[config.mk]
export PLATFORM = asap7
export DESIGN_NAME = axi4_rdata_unpacker
export DESIGN_NICKNAME = d
export VERILOG_FILES = /design/src/rtl/axi4_rdata_unpacker.sv
export SDC_FILE = /design/constraint.sdc
export NUM_CORES = 2
export LEC_CHECK = 0
export BUFFER_PORTS_ARGS = -buffer_cell BUFx2_ASAP7_75t_R
export CORE_MARGIN = 1.2
export CORE_UTILIZATION = 55
export CORNER = TC
export DETAILED_ROUTE_END_ITERATION = 8
export GPL_TIMING_DRIVEN = 0
export PLACE_DENSITY = 0.74
export SLEW_MARGIN = 20
export SYNTH_ARGS = -nofsm -noshare
export SYNTH_HDL_FRONTEND = slang
export SYNTH_SLANG_ARGS = --single-unit
[constraint.sdc]
# times in ps, capacitances in fF
create_clock -name clk -period 1300 [get_ports clk]
set_input_delay 260 -clock clk [delete_from_list [all_inputs] [get_ports clk]]
set_output_delay 260 -clock clk [all_outputs]
set_load 2 [all_outputs]
[src/rtl/axi4_rdata_unpacker.sv]
// DDR3 read-data FIFO and 128->64 bit AXI4 R-channel beat generator.
// Define AXI_RD_SKID_EN to drive the R channel from a 2-entry registered skid buffer.
module axi4_rdata_unpacker #(
    parameter int FIFO_DEPTH = 16,
    parameter int ID_W       = 4,
    parameter int CNT_W      = 5
) (
    input  logic             clk,
    input  logic             rstn,
    input  logic             rd_start,
    output logic             rd_ready,
    input  logic [ID_W-1:0]  rd_id,
    input  logic [7:0]       rd_len,
    input  logic             rd_half,
    input  logic             app_rdata_valid,
    input  logic [127:0]     app_rdata,
    output logic [CNT_W-1:0] fifo_free,
    output logic             ovf_err,
    output logic             io_axi4_rvalid,
    input  logic             io_axi4_rready,
    output logic [ID_W-1:0]  io_axi4_rid,
    output logic [63:0]      io_axi4_rdata,
    output logic [1:0]       io_axi4_rresp,
    output logic             io_axi4_rlast
);
    // state  | meaning
    // IDLE   | waiting for a burst descriptor, rd_ready high
    // STREAM | emitting beats of the latched burst from the FIFO head

    localparam int AW = $clog2(FIFO_DEPTH);

    typedef enum logic {IDLE, STREAM} state_t;

    state_t           state;
    logic [127:0]     mem [FIFO_DEPTH];
    logic [AW-1:0]    wr_ptr, rd_ptr;
    logic [CNT_W-1:0] count, count_nxt;
    logic             full_q, empty, push, pop;
    logic [ID_W-1:0]  id_q;
    logic [7:0]       remaining;
    logic             half;
    logic             beat_valid, beat_fire, beat_last;
    logic [63:0]      beat_data;

    assign empty      = (count == '0);
    assign push       = app_rdata_valid && !full_q;
    assign beat_valid = (state == STREAM) && !empty;
    assign beat_last  = (remaining == 8'd0);
    assign beat_data  = half ? mem[rd_ptr][127:64] : mem[rd_ptr][63:0];
    // A word leaves after its upper half, or early when the burst ends on its lower half.
    assign pop        = beat_fire && (half || beat_last);
    assign count_nxt  = count + CNT_W'(push) - CNT_W'(pop);
    assign io_axi4_rresp = 2'b00;

    always_ff @(posedge clk) begin
        if (push) mem[wr_ptr] <= app_rdata;
    end

    always_ff @(posedge clk or negedge rstn) begin
        if (!rstn) begin
            wr_ptr    <= '0;
            rd_ptr    <= '0;
            count     <= '0;
            full_q    <= 1'b0;
            fifo_free <= CNT_W'(FIFO_DEPTH);
            ovf_err   <= 1'b0;
        end else begin
            if (push) wr_ptr <= wr_ptr + AW'(1);
            if (pop)  rd_ptr <= rd_ptr + AW'(1);
            count     <= count_nxt;
            full_q    <= (count_nxt == CNT_W'(FIFO_DEPTH));
            fifo_free <= CNT_W'(FIFO_DEPTH) - count_nxt;
            if (app_rdata_valid && full_q) ovf_err <= 1'b1;
        end
    end

    always_ff @(posedge clk or negedge rstn) begin
        if (!rstn) begin
            state     <= IDLE;
            rd_ready  <= 1'b1;
            id_q      <= '0;
            remaining <= '0;
            half      <= 1'b0;
        end else begin
            case (state)
                IDLE: begin
                    if (rd_start) begin
                        state     <= STREAM;
                        rd_ready  <= 1'b0;
                        id_q      <= rd_id;
                        remaining <= rd_len;
                        half      <= rd_half;
                    end
                end
                STREAM: begin
                    if (beat_fire) begin
                        half      <= ~half;
                        remaining <= remaining - 8'd1;
                        if (beat_last) begin
                            state    <= IDLE;
                            rd_ready <= 1'b1;
                        end
                    end
                end
                default: begin
                    state    <= IDLE;
                    rd_ready <= 1'b1;
                end
            endcase
        end
    end

`ifdef AXI_RD_SKID_EN
    localparam int SW = ID_W + 1 + 64;

    logic [SW-1:0] skid0, skid1, skid_new;
    logic [1:0]    skid_cnt;
    logic          skid_deq;

    // The engine only looks at skid occupancy, so rready never reaches FIFO/FSM logic.
    assign beat_fire = beat_valid && (skid_cnt != 2'd2);
    assign skid_deq  = (skid_cnt != 2'd0) && io_axi4_rready;
    assign skid_new  = {id_q, beat_last, beat_data};

    always_ff @(posedge clk or negedge rstn) begin
        if (!rstn) begin
            skid0    <= '0;
            skid1    <= '0;
            skid_cnt <= '0;
        end else begin
            case ({beat_fire, skid_deq})
                2'b10: begin
                    if (skid_cnt == 2'd0) skid0 <= skid_new;
                    else                  skid1 <= skid_new;
                    skid_cnt <= skid_cnt + 2'd1;
                end
                2'b01: begin
                    skid0    <= skid1;
                    skid_cnt <= skid_cnt - 2'd1;
                end
                2'b11: skid0 <= skid_new;
                default: ;
            endcase
        end
    end

    assign io_axi4_rvalid = (skid_cnt != 2'd0);
    assign {io_axi4_rid, io_axi4_rlast, io_axi4_rdata} = skid0;
`else
    assign beat_fire      = beat_valid && io_axi4_rready;
    assign io_axi4_rvalid = beat_valid;
    assign io_axi4_rid    = id_q;
    assign io_axi4_rdata  = beat_valid ? beat_data : 64'd0;
    assign io_axi4_rlast  = beat_valid && beat_last;
`endif

endmodule

# Word-level counts from Yosys, hierarchy flattened
# Memories as Yosys holds them, arrays and structs flattened.
# Index checks and enable logic that the tools add are counted.
# totals
ff_bits	35
ram_bits	2048
in_bits	146
output_inout_bits	79
wordCells	56
mem_count	1
# classes
add_sub_neg	6
n_eq_ne	4
n_mux	18
n_bitwise	2
reduce_logical	14
# memory_table
memory	words	word_bits	read_ports	rd_clocked_by_memory_dff	write_ports	line	source
mem	16	128	1	0	1	35	logic [127:0] mem [FIFO_DEPTH];
# ops
op	n
64-bit 2-to-1 mux	2
8-bit 2-to-1 mux	2
8-bit one-hot mux with 2 select lines	1
1-bit 2-to-1 mux	10
4-bit by 1-bit adder with 4-bit output, second input constant	2
8-bit logical NOT	1
8-bit by 1-bit subtractor with 8-bit output, second input constant	1
1-bit logical AND	6
1-bit one-hot mux with 2 select lines	3
5-bit by 1-bit adder with 5-bit output	1
5-bit == test, second input constant	1
5-bit logical NOT	1
5-bit by 1-bit subtractor with 5-bit output	1
5-bit subtractor, first input constant	1
2-bit by 1-bit inequality test with 1-bit output, second input constant	2
2-bit AND reduction	2
3-bit AND reduction	1
1-bit logical NOT	2
2-bit inequality test, second input constant	1
1-bit inverter	2
1-bit logical OR	1

# Depth between registers and ports, before layout
# depth
word_depth	7
mapped_depth	13
ltp_nobuf	11

# Worst setup path before layout
# OpenSTA, ideal clock, no wires.
# synth_path
path_kind	input port to flip-flop
from	input port io_axi4_rready
to	register fifo_free[3]
setup_time_ps	24.3
arrival_time_ps	561.0
required_ps	1275.7
setup_slack_ps	714.7
cell_stages	9
path_buffers	1
cell_sequence	INVx1 -> OR3x1 -> BUFx3 -> OA21x2 -> OAI21x1 -> FAx1 -> OR4x1 -> AO21x1 -> XNOR2x1
# synth_between
elab_chain_len	4
# synth_lines
item	line	source
from (decl)	20	input logic io_axi4_rready,
1-bit logical AND	150	assign beat_fire = beat_valid && io_axi4_rready;
1-bit logical AND	51	assign pop = beat_fire && (half || beat_last);
5-bit by 1-bit subtractor with 5-bit output	52	assign count_nxt = count + CNT_W'(push) - CNT_W'(pop);
named net count_nxt[1]	37	logic [CNT_W-1:0] count, count_nxt;
5-bit subtractor	72	fifo_free <= CNT_W'(FIFO_DEPTH) - count_nxt;
to (signal assigned)	65	fifo_free <= CNT_W'(FIFO_DEPTH);
to (signal assigned)	72	
to (decl)	17	output logic [CNT_W-1:0] fifo_free,
# The timed path passes the listed nets, and every way through them passes these cells.
# A chain may end at the register's enable or synchronous reset.

# Final worst setup path
# layout_path
from	register rd_ptr[0]
to	output port io_axi4_rdata[45]
# layout_between
elab_chain_len	3
# layout_lines
item	line	source
from (decl)	36	logic [AW-1:0] wr_ptr, rd_ptr;
from (signal assigned)	69	if (pop) rd_ptr <= rd_ptr + AW'(1);
memory 16 x 128 bit	--	
64-bit 2-to-1 mux	49	assign beat_data = half ? mem[rd_ptr][127:64] : mem[rd_ptr][63:0];
64-bit 2-to-1 mux	153	assign io_axi4_rdata = beat_valid ? beat_data : 64'd0;
to (decl)	22	output logic [63:0] io_axi4_rdata,
# No other way between the ends.

==> run_results.csv <==
group,metric,value,unit
floorplanning,fp.dieH,52.7,µm
floorplanning,start_util,0.554,
pwr,power_frac_seq,0.383,
logic_synthesis,mappedNetlistArea,0.00139,mm²
logic_synthesis,synth_seq_area_share,0.439,
pwr,combinationalPowerShare,0.470,
clock_tree,ctsHoldBuffers,0,
clock_tree,insertion_delay,111,ps
worst_setup_path,timing.critical_path.fanout_max,10,
worst_setup_path,critPathRequiredTime,1040,ps
pwr,power.ir.vdd_worst,2.86,mV
floorplanning,fp.dieW,52.7,µm
pwr,total_switching_power,4.21,mW
clock_tree,worst_setup_hold_path_clk_slew,19,ps
cells_and_area,filler_cell_count,12849,
sta,finalMaxSlewViolations,0,
outcome,run_status,"finished, final reports clean",
floorplanning,die-area,0.00277,mm²
sta,period_share,0.654,
logic_synthesis,synth_cell_type_count,39,
sta,tightestPinTransition,172,ps
clock_tree,tritoncts.num_buffers,111,
worst_setup_path,sort_of_element_at_the_start_of_the_critical_path,"flop",
routing,detail_route.drc_violations,0,
logic_synthesis,average_size_of_a_mapped_cell,0.124,µm²
sta,final-hold-violation-count,0,
logic_synthesis,netlist_instances,11171,
global_route,grt_pass1_vias,90245,
routing,drt-pass1-iter-count,6,
worst_setup_path,arrival,591,ps
place,port_buffers,222,
clock_tree,postCtsSetupRepairBufs,0,
cells_and_area,n_antenna_cell,0,
place,finalWeightedCongestion,0.661,
pwr,clock_power_share,0.147,
clock_tree,clock_path_buffers,3,
routing,dr_total_vias,107861,
cells_and_area,post_route_cells_drive_above_1_share,0.258,
global_route,grt_first_pass_wirelength,60700,µm
global_route,overflow_after_grt,0,
global_route,pin_count_of_the_biggest_net_entering_global_routing,35,
sta,unrepaired_setup_endpoints_after_global_routing,"no",
routing,routed_via_density,8.85,
pwr,power.share.switching,0.358,
cells_and_area,most_frequent_cells_in_the_layout,"2055 x AO21x1_ASAP7_75t_R, 2048 x DFFHQNx1_ASAP7_75t_R, 1798 x NOR2x1_ASAP7_75t_R, 1125 x BUFx2_ASAP7_75t_R, 1062 x INVx1_ASAP7_75t_R",
routing,wire_per_inst,3.64,µm
pwr,cellPowerDensity,7920,mW/mm²
worst_setup_path,timing.critical_path.to_type,"output port",
clock_tree,clock_tree_from_tritoncts,"done",
pwr,power,11.8,mW
logic_synthesis,ys_ff_latch,2082,
clock_tree,clock_tree.htree_level_count,3,
worst_setup_path,setup.worst_path.class,"reg2out",
cells_and_area,net_count_reported_at_finish,11687,
cells_and_area,layout_commonest_cell,"AO21x1_ASAP7_75t_R",
sta,slew_headroom,0.461,
clock_tree,cts.sinks,2082,
sta,setup-tns-final,0,ps
pwr,internal-power,7.56,mW
sta,max_clock_freq,1.18,GHz
floorplanning,io_pins,225,
place,hpwlAfterDp,32100,µm
routing,wl,44400,µm
sta,worst_hold_slack,65.1,ps
routing,dr.first_iter.drc_count,3079,
cells_and_area,flow.area_growth_from_synthesis,6.99,%
routing,final_antenna_net_count,0,
global_route,grt_util_all_layers,0.183,
sta,timing.clock.skew,12.7,ps
run,max_cap_viol_count,0,
sta,setup_viol,0,
clock_tree,cts_resized,0,
floorplanning,placement_rows,185,
clock_tree,clk_root_buffer_cell,"BUFx16f_ASAP7_75t_R",
hold_path,holdCritPathClass,"reg2reg",
logic_synthesis,synth.yosys.warnings,1,
floorplanning,core_footprint,0.00251,mm²
pwr,leakage,1200,nW
sta,finalWorstPathRequiredPeriod,851,ps
[state kept, by name (all words and copies together) (netlist names)]
name,cells
rd_ptr,4
rd_ready,1
wr_ptr,4
remaining,8
count,5
io_axi4_rid,4
full_q,1
half,1
mem,2048
ovf_err,1
fifo_free,4
state,1
[routing by layer]
layer / share of wire / vias up / global-route usage / wire (µm)
M1: - / 37639 / - / -
M2: 0.32 / 58543 / 0.412 / 14400
M3: 0.45 / 10635 / 0.353 / 20000
M4: 0.17 / 982 / 0.0796 / 7660
M5: 0.050 / 54 / 0.0559 / 2210
M6: 0.0012 / 8 / 0.000510 / 52
M7: 0.0016 / - / 0.00226 / 70
[per-stage QoR]
step                setup WS [ps]   util  cell area (µm²)  cells
finish                        449  0.593             1490  12191
global route                  443  0.593             1490  12191
CTS                           440  0.593             1490  12191
detailed placement            575  0.567             1420  11984
global placement              574  0.567             1420  11984
floorplan                     715      -             1390  11205
[cell type report]
class | instances | area [µm²] | area share
Buffer | 1043 | 78.8 | 0.0530
Timing Repair Buffer | 222 | 16.2 | 0.0109
Tap cell | 557 | 16.2 | 0.0109
Clock inverter | 23 | 2.84 | 0.00191
Inverter | 1062 | 46.5 | 0.0312
Multi-Input combinational cell | 6982 | 654 | 0.440
Clock buffer | 184 | 60.4 | 0.0406
Tie cell | 36 | 1.57 | 0.00106
Sequential cell | 2082 | 610 | 0.410
[kinds of logic (layout without fill, tap and decap cells)]
family / Yosys count / after routing / synth area share
AO/OA/AOI/OAI: 3429 / 3429 / 0.246
AND/OR/NAND/NOR: 3538 / 3538 / 0.223
XOR/XNOR: 14 / 14 / 0.00164
other: 2 / 36 / 0.0000630
buffers and inverters: 2105 / 2534 / 0.0901
adder cells (fa/ha/maj): 1 / 1 / 0.000147
flip-flops: 2082 / 2082 / 0.439
[final timing paths]
path / start / slack (ps) / end / depth (start not counted)
setup / recovery: rd_ptr[0]$_DFFE_PN0P_ / 449 / io_axi4_rdata[45] / 9
hold / removal: mem[15][70]$_DFFE_PP_ / 65 / mem[15][70]$_DFFE_PP_ / 2
setup reg to reg: count[1]$_DFF_PN0_ / 809 / fifo_free[3]$_DFF_PN0_ / 9
hold reg to reg: mem[15][70]$_DFFE_PP_ / 65 / mem[15][70]$_DFFE_PP_ / 2
max in group asynchronous: rstn / 1039 / rd_ready$_DFFE_PN1P_ / 1
min in group asynchronous: rstn / 176 / remaining[2]$_DFFE_PN0P_ / 1
[synthesized netlist by cell type, drive strengths merged]
| cell type | n | area [µm²] |
|---|---|---|
| OA221 | 1 | 0.233 |
| NAND2 | 1039 | 90.9 |
| AND5 | 5 | 0.933 |
| AND3 | 23 | 2.01 |
| OA22 | 1 | 0.146 |
| XNOR2 | 12 | 1.94 |
| INV | 1062 | 46.5 |
| DFFHQN | 2048 | 597 |
| AO222 | 3 | 0.525 |
| AND4 | 6 | 0.612 |
| OR4 | 3 | 0.306 |
| OA21 | 203 | 20.7 |
| AO21 | 2056 | 180 |
| BUF | 1043 | 78.8 |
| TIELO | 1 | 0.0437 |
| OR5 | 2 | 0.233 |
| FA | 1 | 0.204 |
| TIEHI | 1 | 0.0437 |
| AO33 | 128 | 18.7 |
| XOR2 | 2 | 0.335 |
| OR2 | 3 | 0.262 |
| OA211 | 1026 | 120 |
| AND2 | 139 | 12.2 |
| OA222 | 4 | 0.700 |
| DFFASRHQN | 34 | 12.9 |
| NAND3 | 1 | 0.160 |
| OR3 | 519 | 45.4 |
| OAI21 | 3 | 0.350 |
| NOR2 | 1798 | 157 |
| AOI21 | 4 | 0.467 |
[power by group through the flow]
| stage | clock network [mW] | registers, mW | logic (mW) |
|---|---|---|---|
| 2_1_floorplan | 0 | 4.49 | 4.37 |
| 3_3_place_gp | 0 | 4.55 | 5.35 |
| 3_5_place_dp | 0 | 4.57 | 5.40 |
| 4_1_cts | 1.72 | 4.50 | 5.43 |
| 5_1_grt | 1.77 | 4.55 | 5.68 |
| 6_report | 1.73 | 4.50 | 5.53 |
[worst max-delay path, stage by stage (launching register included)]
cell	delay, ps
DFFASRHQNx1_ASAP7_75t_R	79
BUFx6f_ASAP7_75t_R	33
BUFx3_ASAP7_75t_R	30
BUFx2_ASAP7_75t_R	70
BUFx2_ASAP7_75t_R	60
OA211x2_ASAP7_75t_R	39
OR3x1_ASAP7_75t_R	35
AO33x2_ASAP7_75t_R	51
OA21x2_ASAP7_75t_R	33
BUFx2_ASAP7_75t_R	25
No activity file was read; power rests on OpenSTA's default activity.
